## config.mk

```make
export PLATFORM = ihp-sg13g2
export DESIGN_NAME = hazard_unit_mdu
export DESIGN_NICKNAME = d
export VERILOG_FILES = /design/src/rtl/hazard_unit_mdu.sv
export SDC_FILE = /design/constraint.sdc
export NUM_CORES = 1
export LEC_CHECK = 0
export BUFFER_PORTS_ARGS = -buffer_cell sg13g2_buf_4
export CAP_MARGIN = 20
export CORE_MARGIN = 22
export CORE_UTILIZATION = 55
export CTS_CLUSTER_DIAMETER = 40
export DETAILED_ROUTE_END_ITERATION = 16
export MAX_ROUTING_LAYER = Metal4
export PLACE_DENSITY = 0.95
export SKIP_LAST_GASP = 1
export SYNTH_ARGS = -nofsm -noshare
export SYNTH_HDL_FRONTEND = slang
export SYNTH_SLANG_ARGS = --single-unit
```

## constraint.sdc

```tcl
create_clock -name clk -period 3.03 [get_ports clk]
set_input_delay 0.303 -clock clk [delete_from_list [all_inputs] [get_ports clk]]
set_output_delay 0.303 -clock clk [all_outputs]
set_load 0.1 [all_outputs]
```

## src/rtl/hazard_unit_mdu.sv

```systemverilog
// Hazard unit for the 5-stage MIPS pipeline (F/D/E/M/W), Tuse/Tnew based.
// Ports:
//   clk, reset (async, active-low)
//   rs_D/rt_D, tuse_rs_D/tuse_rt_D   : D-stage sources and their consumption time
//   rs_E/rt_E, rt_M                  : later-stage sources needing forwarding
//   wa_E/wa_M/wa_W, tnew_E/tnew_M    : in-flight destinations and their readiness
//   md_use_D, md_start_E, md_is_div_E: multiply/divide unit control
//   stall, flush_E                   : combinational pipeline freeze / bubble
//   fwd_*                            : combinational forwarding selects
//   md_busy, stall_count             : MDU occupancy and saturating stall counter
module hazard_unit_mdu #(
    parameter int unsigned AW          = 5,
    parameter int unsigned MULT_CYCLES = 5,
    parameter int unsigned DIV_CYCLES  = 10,
    parameter int unsigned PERF_W      = 32
) (
    input  logic              clk,
    input  logic              reset,
    input  logic [AW-1:0]     rs_D,
    input  logic [AW-1:0]     rt_D,
    input  logic [1:0]        tuse_rs_D,
    input  logic [1:0]        tuse_rt_D,
    input  logic [AW-1:0]     rs_E,
    input  logic [AW-1:0]     rt_E,
    input  logic [AW-1:0]     rt_M,
    input  logic [AW-1:0]     wa_E,
    input  logic [AW-1:0]     wa_M,
    input  logic [AW-1:0]     wa_W,
    input  logic [1:0]        tnew_E,
    input  logic              tnew_M,
    input  logic              md_use_D,
    input  logic              md_start_E,
    input  logic              md_is_div_E,
    output logic              stall,
    output logic              flush_E,
    output logic [1:0]        fwd_rs_D,
    output logic [1:0]        fwd_rt_D,
    output logic [1:0]        fwd_rs_E,
    output logic [1:0]        fwd_rt_E,
    output logic              fwd_rt_M,
    output logic              md_busy,
    output logic [PERF_W-1:0] stall_count
);

    localparam int unsigned MAX_CYC = (MULT_CYCLES > DIV_CYCLES) ? MULT_CYCLES : DIV_CYCLES;
    localparam int unsigned CW      = $clog2(MAX_CYC + 1);

    logic [CW-1:0]     r_md_cnt;
    logic [PERF_W-1:0] r_stall_cnt;
    logic              w_stall_rs;
    logic              w_stall_rt;
    logic              w_stall_md;
    logic              w_stall;

    // Stall when the producer's result arrives later than the consumer needs it.
    function automatic logic src_stall(input logic [AW-1:0] a, input logic [1:0] tuse,
                                       input logic [AW-1:0] we, input logic [1:0] tne,
                                       input logic [AW-1:0] wm, input logic tnm);
        logic hit_e;
        logic hit_m;
        hit_e = (a == we) && (tuse < tne);
        hit_m = (a == wm) && (tuse < {1'b0, tnm});
        return (a != '0) && (hit_e || hit_m);
    endfunction

    // D-stage select: a matching but unready nearer stage blocks older stages.
    function automatic logic [1:0] fwd_d(input logic [AW-1:0] a,
                                         input logic [AW-1:0] we, input logic [1:0] tne,
                                         input logic [AW-1:0] wm, input logic tnm,
                                         input logic [AW-1:0] ww);
        logic [1:0] sel;
        sel = 2'd0;
        if (a != '0) begin
            if (a == we)      sel = (tne == 2'd0) ? 2'd1 : 2'd0;
            else if (a == wm) sel = (!tnm) ? 2'd2 : 2'd0;
            else if (a == ww) sel = 2'd3;
        end
        return sel;
    endfunction

    // E-stage select, same nearest-producer rule over M and W.
    function automatic logic [1:0] fwd_e(input logic [AW-1:0] a,
                                         input logic [AW-1:0] wm, input logic tnm,
                                         input logic [AW-1:0] ww);
        logic [1:0] sel;
        sel = 2'd0;
        if (a != '0) begin
            if (a == wm)      sel = (!tnm) ? 2'd1 : 2'd0;
            else if (a == ww) sel = 2'd2;
        end
        return sel;
    endfunction

    // Combinational stall/flush and forwarding selects.
    always_comb begin
        w_stall_rs = src_stall(rs_D, tuse_rs_D, wa_E, tnew_E, wa_M, tnew_M);
        w_stall_rt = src_stall(rt_D, tuse_rt_D, wa_E, tnew_E, wa_M, tnew_M);
        w_stall_md = md_use_D && ((r_md_cnt != '0) || md_start_E);
        w_stall    = w_stall_rs || w_stall_rt || w_stall_md;
    end

    assign stall    = w_stall;
    assign flush_E  = w_stall;
    assign fwd_rs_D = fwd_d(rs_D, wa_E, tnew_E, wa_M, tnew_M, wa_W);
    assign fwd_rt_D = fwd_d(rt_D, wa_E, tnew_E, wa_M, tnew_M, wa_W);
    assign fwd_rs_E = fwd_e(rs_E, wa_M, tnew_M, wa_W);
    assign fwd_rt_E = fwd_e(rt_E, wa_M, tnew_M, wa_W);
    assign fwd_rt_M = (rt_M != '0) && (rt_M == wa_W);

    // MDU busy counter; a new start always reloads (last start wins).
    always_ff @(posedge clk or negedge reset) begin
        if (!reset) begin
            r_md_cnt <= '0;
        end else if (md_start_E) begin
            r_md_cnt <= md_is_div_E ? CW'(DIV_CYCLES) : CW'(MULT_CYCLES);
        end else if (r_md_cnt != '0) begin
            r_md_cnt <= r_md_cnt - CW'(1);
        end
    end

    assign md_busy = (r_md_cnt != '0);

    // Saturating count of stalled cycles.
    always_ff @(posedge clk or negedge reset) begin
        if (!reset) begin
            r_stall_cnt <= '0;
        end else if (w_stall && (r_stall_cnt != '1)) begin
            r_stall_cnt <= r_stall_cnt + PERF_W'(1);
        end
    end

    assign stall_count = r_stall_cnt;

endmodule

```

# After elaboration in Yosys (flattened, before gate mapping)
# Cells that the tools add are included.
# op_classes
addsub	2
n_lt_le_gt_ge	4
eq_ne	12
muxes	20
reduce_logical	22
# ops
operator	n
$eq 5x5->1	11
$add 32x1->32 const B	1
$ne 32x32->1 const B	1
$mux 2	15
$reduce_bool 5->1	5
$mux 4	3
$logic_and 1x1->1	9
$logic_or 1x1->1	5
$lt 2x1->1	2
$lt 2x2->1	2
$reduce_bool 4->1	1
$sub 4x1->4 const B	1
$logic_not 2->1	1
$mux 1	2
$reduce_bool 2->1	1
# word_totals
regBits	36
in_bits	52
out_inout_bits	44
word_cells	62

# Depth between registers and ports, before layout
# Gate-level depths: netlist of the first run.
# depth
depth_word	7
ltp_mapped	10
ltp_nobuf	7

# Worst setup path before layout of the first run
# Ideal clock, no wire load.
# synth_path
kind	reg-to-output
from	reg r_md_cnt[1]
to	out stall
arrival_ns	1.876
required_ns	2.727
setup_slack_ns	0.851
path_stages_with_launch	8
n_path_buf	1
cell_sequence	dfrbpq_1 > nor4_1 > inv_1 > o21ai_1 > a221oi_1 > nor2_2 > inv_1 > buf_1
# synth_between
elab_chain_len	4
# synth_lines
element	line_no	source
start, declared	48	logic [CW-1:0] r_md_cnt;
start signal, assigned	115	r_md_cnt <= md_is_div_E ? CW'(DIV_CYCLES) : CW'(MULT_CYCLES);
start signal, assigned	117	r_md_cnt <= r_md_cnt - CW'(1);
$reduce_bool 4->1	--	
named net md_busy	41	output logic md_busy,
$logic_or 1x1->1	98	w_stall_md = md_use_D && ((r_md_cnt != '0) || md_start_E);
$logic_and 1x1->1	98	
$logic_or 1x1->1	99	w_stall = w_stall_rs || w_stall_rt || w_stall_md;
end, declared	34	output logic stall,
# The timed path passes the listed nets, and every way through them passes these cells.

# Worst setup path in the final report of the first run
# layout_path
from	reg r_md_cnt[1]
to	reg r_stall_cnt[17], in the netlist stall_count[17]
# layout_between
elab_chain_len	5
# layout_lines
element	line_no	source
$reduce_bool 4->1	98	
$logic_or 1x1->1	98	
$logic_and 1x1->1	98	
$logic_or 1x1->1	99	
$logic_and 1x1->1	127	end else if (w_stall && (r_stall_cnt != '1)) begin
end signal, assigned	128	r_stall_cnt <= r_stall_cnt + PERF_W'(1);
end, declared	49	logic [PERF_W-1:0] r_stall_cnt;
# No other way between the ends.
# A chain may end at the register's enable or synchronous reset.

==> results.txt, run 1 <==
- Status: finished clean
- Clock latency on the worst-skew pair, taken at its later pin, is 0.22 ns.
* Setup repair after global routing missed its margin: no
- Largest area contributor in the netlist: dfrbpq_1
- Counting distinct cell types in the post-synthesis netlist gives 29.
- Once placement finished, the instance area stood at 6111 um2.
* CTS clk-pin slew, worst paths: 0.04 ns
* Post-route fraction of the period consumed by the critical path: 0.6217
- Count of nets after finishing: 467
* Horizontal die dimension: 136.8 um
* Number of max-capacitance violations reported: 0
- Top-level port count: 96
* Share of synthesized area occupied by flip-flops and latches: 0.3723
- Largest net degree at the start of global routing: 9
- By count the netlist is led by xor2_1 (52), dfrbpq_1 (36), xnor2_1 (31).
- Derived from the worst setup path, the maximum achievable clock frequency is 0.5309 GHz.
- Total clock buffers created by CTS: 9
- Dividing the detail-routed wire length by the instance count gives 27.18 um.
- Final TNS setup: 0 ns
* Endpoint kind of the worst setup timing path: register
- The final route contains 2499 vias.
- Post-CTS Setup Bufs: 0
* Total of buffers placed on input and output ports: 95
- On the critical path the largest part of the delay comes from compound AO/OA/AOI/OAI gates.
- After routing the design area is 6263 um2.
- The cell count after synthesis came out at 302.
- Count of state elements after synthesis: 36
- Setup violations remaining at the end of the flow were counted as 0.
- For this run the aggregate overflow at the end of global routing stands at 0.
- Data arrival time at the worst-slack endpoint: 1.98 ns
* Final worst-path setup slack: 1.146 ns
* Count of instances resized after the clock tree is built: 0
- The count of nets left with antenna violations once routing finished came out at 0.
* Antenna violations before repair: 0
* Buffers plus inverters on the worst setup path: 3
- Yosys instantiated no cell more often than xor2_1.
- # Taps: 0
* Vias in the first global route: 2613
- Layout Area Growth over Synthesis: 32.21%
* Relative slew slack: 0.8747
* Number of max-fanout violations in the final report: 0
* Die height: 136.8 um
- Clk_skew: 0.007424 ns
* Remaining DRCs: 0
- Core Footprint: 8404 um2
- Number of max-slew violations in the final report: 0
- Power per unit of standard cell area: 235.6 nW/um2
- Per-cell via count in the routed design: 5.993
- The floorplan has 24 rows.
- Cell chain of the critical path: nor4_1 > inv_1 > o21ai_1 > a221oi_1 > o21ai_1 > buf_1 > buf_1 > nor4_1 > xor2_1
- IR analysis of the VDD net gives a maximum drop of 2229 uV.
- The congestion estimate from routability-driven global placement came to 0.6871.
* Area of the mapped netlist: 4737 um2
- Counting every net in the synthesized netlist gives 354.
- Top area cells in the synthesized netlist: dfrbpq_1 (37%), xor2_1 (16%), xnor2_1 (9.5%), nor3_1 (4.0%), nor4_1 (3.7%)
- After layout, the minimum clock period comes to 1.884 ns.
- Count of endpoints failing hold in the final timing report: 0
* Count of clock tree sinks: 36
- 0 antenna diodes ended up in the layout.
* Yosys warning count: 1
- Fraction of synthesized cell area taken by the top area cell type: 0.3723
- Critical path data required time: 3.12 ns
* Static leakage power: 180.6 nW
- Type of origin of the critical path: register
- In the synthesized netlist the dominant register cell turns out to be dfrbpq_1.
* Largest stage delay on the critical path: 0.30 ns
- Hold repair after CTS inserted 0 buffers.
- The critical path in this run is classified as register to register.
- For this block, the initial DRC count from the detailed router was 174.
* Max Fanout on Critical Path: 8
- The clock passes through at most 2 buffers.
- Prior to clock tree synthesis, the placed netlist has a worst setup slack of 0.9937 ns.
- Pre-antenna DRT Iters: 5
- For the pin with the worst max-slew slack, the measured transition is 0.3142 ns.
- A synthesized cell averages 15.69 um2.
* Share of cells above drive strength 1: 0.2758
- The initial utilization of the core area, before any placement, comes to 0.5637.
- Number of levels the H-tree was split into: 3
- The first global-routing pass estimated 17.71 mm of wire.
- The tree is rooted in a buf_4.
- Register-to-register setup slack: 1.15 ns
- Full die area: 18720 um2
- Post-DP HPWL: 9.493 mm
* All-layer global routing usage: 0.1160
- TritonCTS built the clock tree.
- The path class of the tightest hold or removal check is input port to register.
- Total detailed-routing wirelength: 11.33 mm
- Cell with the largest stage delay on the worst path: o21ai_1
-- final timing paths --
kind,from,endpoint,cells after the start
max,r_md_cnt[1],stall_count[17],9
min,md_is_div_E,r_md_cnt[2],2
max reg2reg,r_md_cnt[1],stall_count[17],9
min reg2reg,stall_count[18],stall_count[18],1
max in group asynchronous,reset,stall_count[1],4
min in group asynchronous,reset,stall_count[18],1
-- placed cells by master (no fill, tap or decap), drive strengths merged --
cell	netlist	final
and4	6	6
or3	3	3
and3	2	2
nand2b	2	2
nor2b	6	6
nand3	14	14
inv	23	27
nand2	15	15
and2	3	3
nor4	17	17
a221oi	3	3
nor3	30	30
o21ai	7	7
nand4	7	7
a21o	1	1
xor2	52	52
buf	6	117
nor2	20	20
nand3b	2	2
or2	3	3
dfrbpq	36	36
a21oi	12	12
xnor2	31	31
mux2	1	1
-- cells by family after synthesis --
kind of cell	share of synthesized area
xor gates and xnor gates	0.2543
buffers and inverters	0.04749
AOI/OAI and AO/OA	0.04826
and+or+nand+nor	0.2738
DFF	0.3723
muxes	0.003830
-- where the power goes --
part	internal, mW	total [mW]	switching [mW]
clock	0.113	0.226	0.113
sequential	0.707	0.751	0.0443
combinational	0.162	0.498	0.337
-- layer usage --
metal   global-route usage  share of wire  wire length [um]  up-vias
Metal5                   -              0                 0        -
Metal4                   0          0.031               352        0
Metal3              0.1079           0.37              4160       72
Metal2              0.2429           0.60              6819     1133
Metal1                   -              -                 -     1294
-- layout make-up --
class                      count  area (um2)
clock buffer                   9       130.6
clock inverter                 4       21.77
fill                         376        2141
inverter                      23       125.2
multi-input combinational    237        2749
sequential                    36        1764
timing repair buffer         108        1473
-- sequential cells by signal, summed over array words and instances, names as in the netlist --
name / cells
r_md_cnt: 4
stall_count: 32
-- through the flow --
step	utilization	std cells	power, mW	hold slack [ns]
detailed placement	0.7271	404	1.257	0.2820
finish	0.7453	417	1.476	0.2450
CTS	0.7453	417	1.484	0.2387
floorplan	-	302	1.086	0.2871
global placement	0.7271	404	1.241	0.2802
global route	0.7453	417	1.527	0.2243
(Power assumes the default switching activity.)
==> inputs of run 2 (changes only) <==
Settings changed: CORE_UTILIZATION 55 to 48, PLACE_DENSITY 0.95 to 0.9.
Clock period 3.03 ns to 1.6 ns, I/O delays scaled along.
==> results.txt, run 2 (synthesis results as in run 1) <==
- The flow ran to the end, and the final reports show no timing, DRC or antenna violations.
* Layout Area Growth over Synthesis: 38.22%
* Final Non-Filler Cells: 445 (+6.7%)
* Count of nets after finishing: 492 (+5.4%)
- Metal2 capacity usage during global routing: 0.2077 (-0.03523)
- The net switching power figure is 956.2 uW (+93%).
* Proportion of power drawn by combinational gates: 0.346 (+0.008)
* Power share of the clock group: 0.159 (+0.006)
- The maximum number of pins on one net before global-route repair came to 9 (unchanged).
- The count of endpoints failing hold in the final timing report was 0 (unchanged).
- Total detailed-routing wirelength: 11.87 mm (+4.8%)
- The post-route antenna net violation count was 0 (unchanged).
* Share of cells above drive strength 1: 0.3236 (+0.04782)
- Endpoint of the worst hold-timing path: r_md_cnt[2]
- The number of max-cap violations is 0 (unchanged).
* Register-to-register setup slack: 0.09 ns (-1.06 ns)
- Setup Viol. Count Final: 0 (unchanged)
- TritonCTS clock tree: done
- Start point of the worst hold path: md_is_div_E
- The Metal3 usage was 0.1160 (+0.008113).
* # Taps: 0 (unchanged)
- The detailed-route via count is 2608 (+4.4%).
- Switching portion of total power: 0.3325 (-0.002650)
* Antenna Cells: 0 (unchanged)
- Number of levels the H-tree was split into: 3 (unchanged)
* GP Congestion: 0.7771 (+13%)
- The total half-perimeter wirelength after legalization and detailed placement was 9.742 mm (+2.6%).
- Final TNS setup: 0 ns (unchanged)
* Number of max-fanout violations in the final report: 0 (unchanged)
* Flip-flop count of the largest register, all copies and words added: 32 (unchanged)
* Buffers plus inverters on the worst setup path: 6 (+3)
- The tree is rooted in a buf_4.
* Clk_skew: 0.003305 ns (-0.004119 ns)
- The die boundary width came to 143.3 um (+4.8%).
- The data arrival time of the critical path came to 1.37 ns (-0.61 ns).
- The global-route wire length before repair is 17.34 mm (-2.1%).
- After global routing, the most crowded layer is Metal2.
- The required time at the endpoint of the critical path is 1.44 ns (-1.68 ns).
* Remaining DRCs: 0 (unchanged)
* Gate family responsible for the most delay along the worst path: buffers and inverters
- The library cells used most frequently in the layout, excluding fill and tap cells, are buf_4 (105), xor2_1 (52), buf_1 (33).
- Number of cells on the worst hold path: 2 (unchanged)
- The tightest min-delay check is of the input port to register type.
- Initial Util: 0.4875 (-0.07620)
- The overall die area is 20550 um2 (+9.8%).
* Cell Area, Placed: 6318 um2 (+3.4%)
- Number of max-slew violations in the final report: 0 (unchanged)
- The number of global-route vias before repair is 2588 (-0.96%).
* Largest stage delay on the critical path: 0.19 ns (-0.11 ns)
- The startpoint identified for the worst register-to-register timing path is stall_count[20].
- Internal power summed over all cells: 1.920 mW (+96%)
* Antenna violations before repair: 0 (unchanged)
* Combined area of the multi-input logic cells: 2774 um2 (+0.92%)
* Site row count: 26 (+8.3%)
- The height of the die was 143.3 um (+4.8%).
* Crit path kind: register to primary output
- The endpoint identified for the worst register-to-register timing path is stall_count[12].
* Cell with the largest stage delay on the worst path: dfrbpq_1
- # hold bufs at CTS: 0 (unchanged)
- Based on the critical path, the design can be clocked at up to 0.6515 GHz.
- The number of filler instances in the final layout came to 439 (+17%).
* Type of origin of the critical path: register
- Cell chain of the critical path: nor4_2 > buf_2 > inv_2 > o21ai_1 > a221oi_1 > buf_1 > nor2_2 > buf_1 > inv_4 > buf_4
- Core Footprint: 9718 um2 (+16%)
* Clock insertion delay at the later pin of the skew report: 0.22 ns (about the same)
- Worst-case clock buffer depth: 2 (unchanged)
* Peak supply drop: 4338 uV (+95%)
- The residual overflow from global routing is 0 (unchanged).
- The sequential cell area was 1793 um2 (+1.6%).
- Slew at the pin closest to its max-slew limit: 0.2362 ns (-0.07802 ns)
- The global-route usage over all layers came to 0.1087 (-0.007315).
- Among the stages of the critical path, the cell type that occurs most often is buf_1.
* Count of clock tree sinks: 36 (unchanged)
- The power density over cell area is 439.2 nW/um2 (+86%).
- Of the available clock period, the critical path in the final layout requires 0.9593.
- The CTS buffer count is 9 (unchanged).
- The vias per cell is 5.861 (-2.2%).
- Global-route track usage on Metal4: 0 (unchanged)
* Max Fanout on Critical Path: 2 (-6)
* Endpoint kind of the worst setup timing path: primary output
* Number of cells on the worst reg-to-reg path: 10 (+1)
- The library cell used most frequently in the layout, excluding fill and tap cells, is buf_4.
- Minimum clock period after layout: 1.535 ns
- The total stage count of the critical path was 10 (+1).
- Register share of total power: 0.495 (-0.014)
- The instance count after placement with tap cells included was 426 (+5.4%).
* Final standard cell utilization of the core: 0.6738 (-0.07143)
- The average wire per cell in the routed design came to 26.68 um (-1.8%).
- Static leakage power: 253.1 nW (+40%)
* DRC violation total after the first TritonRoute iteration: 154 (-11%)
* Pre-antenna DRT Iters: 4 (-1)
- Top-level port count: 96 (unchanged)
* Layout Cell Area excl Fill: 6548 um2 (+4.5%)
- Total of buffers placed on input and output ports: 95 (unchanged)
* Relative slew slack: 0.9058 (+0.03112)
- CTS clk-pin slew, worst paths: 0.04 ns (about the same)
-- run 2: changes by cell type in the layout (fill, tap and decap cells not counted), sizes merged --
cell / delta
buf: +28
-- run 2: repair_timing --
action / in CTS / in global routing
pin swaps: 1 / 0
gates resized for setup: 0 / 6
endpoints found under the hold margin: 0 / 0
setup buffers: 3 / 0
setup endpoints to repair: 4 / 8
-- run 2: area by class of cell --
class / instances / share of cell area
clock buffers: 12 / 0.02328
clock inverters: 4 / 0.003325
inverters: 23 / 0.02023
multi-input cells: 237 / 0.4237
flip-flops and latches: 36 / 0.2738
repair buffers: 133 / 0.2557
-- run 2: power groups by stage --
| stage | clock network, mW | registers, mW | logic, mW |
|---|---|---|---|
| floorplan | 0 | 1.79 | 0.287 |
| global placement | 0 | 1.43 | 0.967 |
| detailed placement | 0 | 1.43 | 0.988 |
| CTS | 0.466 | 1.42 | 0.999 |
| global route | 0.498 | 1.43 | 1.04 |
| finish | 0.457 | 1.42 | 0.996 |
-- run 2: per-layer routing --
layer | routed length (um) | vias to the layer above
Metal5 | 0 | -
Metal4 | 299 | 0
Metal3 | 5156 | 69
Metal2 | 6416 | 1187
Metal1 | - | 1352
-- run 2: how the worst max path moves through the flow --
| stage | startpoint | to | slack [ns] |
|---|---|---|---|
| 6_report | r_md_cnt[0] | flush_E | 0.07 |
| 5_1_grt | stall_count[20] | stall_count[12] | -0.05 |
| 4_1_cts | r_md_cnt[0] | flush_E | 0.03 |
| 3_5_place_dp | wa_M[1] | stall_count[22] | -0.09 |
| 3_3_place_gp | wa_M[1] | stall_count[22] | -0.04 |
| 2_1_floorplan | stall_count[0] | stall_count[15] | -0.05 |
-- run 2: through the flow --
step	setup slack [ns]	hold WS, ns	power, mW
6_report	0.06515	0.09074	2.876
5_1_grt	-0.05409	0.07489	2.978
4_1_cts	0.02857	0.08362	2.886
3_5_place_dp	-0.08905	0.2761	2.421
3_3_place_gp	-0.04466	0.2721	2.399
2_1_floorplan	-0.04599	0.2319	2.078
==> inputs of run 3 (changes only) <==
==> constraint.sdc (replaced) <==
create_clock -name clk -period 1.6 [get_ports clk]
set_input_delay 0.08 -clock clk [delete_from_list [all_inputs] [get_ports clk]]
set_output_delay 0.08 -clock clk [all_outputs]
set_load 0.1 [all_outputs]
==> results.txt, run 3 (synthesis results as in run 1) <==
- The number of rows in the core area is 26 (unchanged).
- Power per unit of standard cell area: 442.3 nW/um2 (+0.70%)
* Count of nets after finishing: 476 (-3.3%)
- R2r endpoint: stall_count[4]
- The die boundary width is 143.3 um (unchanged).
- In the layout the commonest cells are buf_4 (104), xor2_1 (52), xnor2_1 (31).
* Most common library cell in the layout ignoring fill and taps: buf_4
- The worst-case reg-to-reg path depth was 9 (-1).
* Max Clk Rate: 0.6849 GHz (+5.1%)
* Global-route congestion overflow total: 0 (unchanged)
- The required time at the endpoint of the critical path was 1.70 ns (+0.26 ns).
- The total number of H-tree levels came to 3 (unchanged).
- The number of standard cells in the final layout excluding fillers came to 428 (-3.8%).
* All-layer global routing usage: 0.1051 (-0.003582)
- The number of pins with negative max-slew slack in the final report is 0 (unchanged).
- Final antenna-violating net count: 0 (unchanged)
* Setup slack at placement: -0.01651 ns (+0.07253 ns)
- Final worst-path setup slack: 0.1399 ns (+0.07479 ns)
- Cell Area, Placed: 6194 um2 (-2.0%)
* Combined area of the multi-input logic cells: 2760 um2 (-0.52%)
* Setup Viol. Count Final: 0 (unchanged)
* Share of cells above drive strength 1: 0.3271 (+0.003507)
- Worst reg2reg startpoint: stall_count[10]
- The vias per cell was 5.729 (-2.2%).
- The routability congestion estimate came to 0.7674 (-1.2%).
* Final standard cell utilization of the core: 0.6583 (-0.01550)
* Initial Util: 0.4875 (unchanged)
* Antenna violations before repair: 0 (unchanged)
- # Taps: 0 (unchanged)
- Data arrival time at the worst-slack endpoint: 1.56 ns (+0.19 ns)
- For hold timing, the worst endpoint is r_md_cnt[2].
- Setup repair after global routing missed its margin: no
- Post-layout total power: 2.830 mW (-1.6%)
- The worst setup path is captured at a register.
* Post-DP HPWL: 9.234 mm (-5.2%)
- The initial detailed-routing violation count came to 153 (-0.65%).
* TritonCTS clock tree: done
* Metal4 layer wire length in the routed design: 373 um (+25%)
- The tightest slew margin relative to the limit was 0.9089 (+0.003105).
- Placed Instances: 410 (-3.8%)
- The max-fanout violation count is 0 (unchanged).
* Total routed wire length on the Metal2 layer: 6.073 mm (-5.3%)
- The flow ran to the end, and the final reports show no timing, DRC or antenna violations.
- STA classifies the critical path startpoint as a register.
- Crit path kind: register to register
- Wire length of the first global-routing pass: 16.95 mm (-2.2%)
* Clock insertion delay at the later pin of the skew report: 0.22 ns (about the same)
- The worst slack on hold paths is 0.01011 ns (-0.08062 ns).
- Full die area: 20550 um2 (unchanged)
* Remaining DRCs: 0 (unchanged)
* Pre-antenna DRT Iters: 4 (unchanged)
- Antenna Cells: 0 (unchanged)
- The clock slew at the register clock pins of the worst setup and hold paths is 0.04 ns (about the same).
- The final clock period utilization by the worst path came to 0.9125 (-0.04674).
- Average wire per cell in the routed design: 25.87 um (-3.0%)
- Type of the most critical hold path: input port to register
* Number of cells on the worst hold path: 2 (unchanged)
- The maximum number of pins on one net before global-route repair was 9 (unchanged).
* Start point of the worst hold path: md_is_div_E
- Vias in the first global route: 2518 (-2.7%)
* Layout Area Growth over Synthesis: 35.04%
* Count of endpoints failing hold in the final timing report: 0 (unchanged)
- The finished layout cell area came to 6398 um2 (-2.3%).
- The number of I/O port buffers is 95 (unchanged).
- The number of primary I/O pins is 96 (unchanged).
- The static leakage is 255.0 nW (+0.73%).
- CTS root buf: buf_4
- The number of max-cap violations came to 0 (unchanged).
* Slew at the pin closest to its max-slew limit: 0.2284 ns (-0.007784 ns)
* Total clock buffers created by CTS: 9 (unchanged)
* Register-to-register setup slack: 0.14 ns (+0.05 ns)
- The TritonCTS sink count was 36 (unchanged).
* Via count: 2452 (-6.0%)
- The placeable core region came to 9718 um2 (unchanged).
* Max Fanout on Critical Path: 7 (+5)
- The worst ir drop on vdd came to 3670 uV (-15%).
- The flip-flop count of the largest register, all copies and words added was 32 (unchanged).
* Clk_skew: 0.006870 ns (+0.003566 ns)
- Sequential cell area: 1793 um2 (unchanged)
- Final TNS setup: 0 ns (unchanged)
- Worst-case clock buffer depth: 2 (unchanged)
* Minimum clock period after layout: 1.460 ns (-0.07479 ns)
* Total detailed-routing wirelength: 11.07 mm (-6.7%)
- The number of filler instances in the final layout is 479 (+9.1%).
- The height of the die is 143.3 um (unchanged).
* WL Metal3: 4.625 mm (-10%)
[run 3: changes by cell type in the layout (fill, tap and decap cells not counted)]
cell / previous run / this run
nor3_2: 11 / 9
inv_4: 1 / 0
nor3_1: 19 / 21
inv_2: 1 / 2
buf_2: 7 / 6
buf_4: 105 / 104
buf_1: 33 / 18
[run 3: area by class of cell]
| class | count | area share |
|---|---|---|
| Clock inverter | 4 | 0.003403 |
| Sequential cell | 36 | 0.2802 |
| Multi-Input combinational cell | 237 | 0.4314 |
| Clock buffer | 11 | 0.02269 |
| Inverter | 23 | 0.02014 |
| Timing Repair Buffer | 117 | 0.2422 |
[run 3: report_power, final]
group	total [mW]	internal (mW)	switching (mW)
registers	1.44	1.36	0.0834
logic	0.952	0.317	0.635
clock network	0.439	0.227	0.211
total	2.83	1.90	0.930
[run 3: worst max path at each step]
stage | startpoint | end | slack (ns) | depth (start not counted)
after floorplan | stall_count[0] | stall_count[15] | -0.05 | 10
after global placement | wa_M[1] | stall_count[22] | 0.007 | 9
after detailed placement | r_md_cnt[2] | stall_count[4] | -0.02 | 8
after CTS | r_md_cnt[2] | flush_E | 0.08 | 8
after global routing | stall_count[0] | stall_count[22] | 0.02 | 8
final | stall_count[10] | stall_count[4] | 0.14 | 9
[run 3: what timing repair did]
item,CTS,global route
setup buffers,1,3
hold buffers,0,0
setup endpoints to repair,12,3
gates resized for setup,1,1
pin swaps,1,2
[run 3: worst max-delay path: stages, from the launching register on]
cell and delay, ns:
dfrbpq_2 0.21, and4_1 0.22, nand4_1 0.14, or3_1 0.19
or2_1 0.12, o21ai_1 0.04, buf_2 0.14, buf_2 0.14
nor3_1 0.06, xor2_1 0.09
[run 3: per-layer routing]
metal,track usage,vias to the layer above,part of all wire
Metal4,0.001405,0,0.034
Metal5,-,-,0
Metal1,-,1314,-
Metal2,0.2035,1073,0.55
Metal3,0.1092,65,0.42
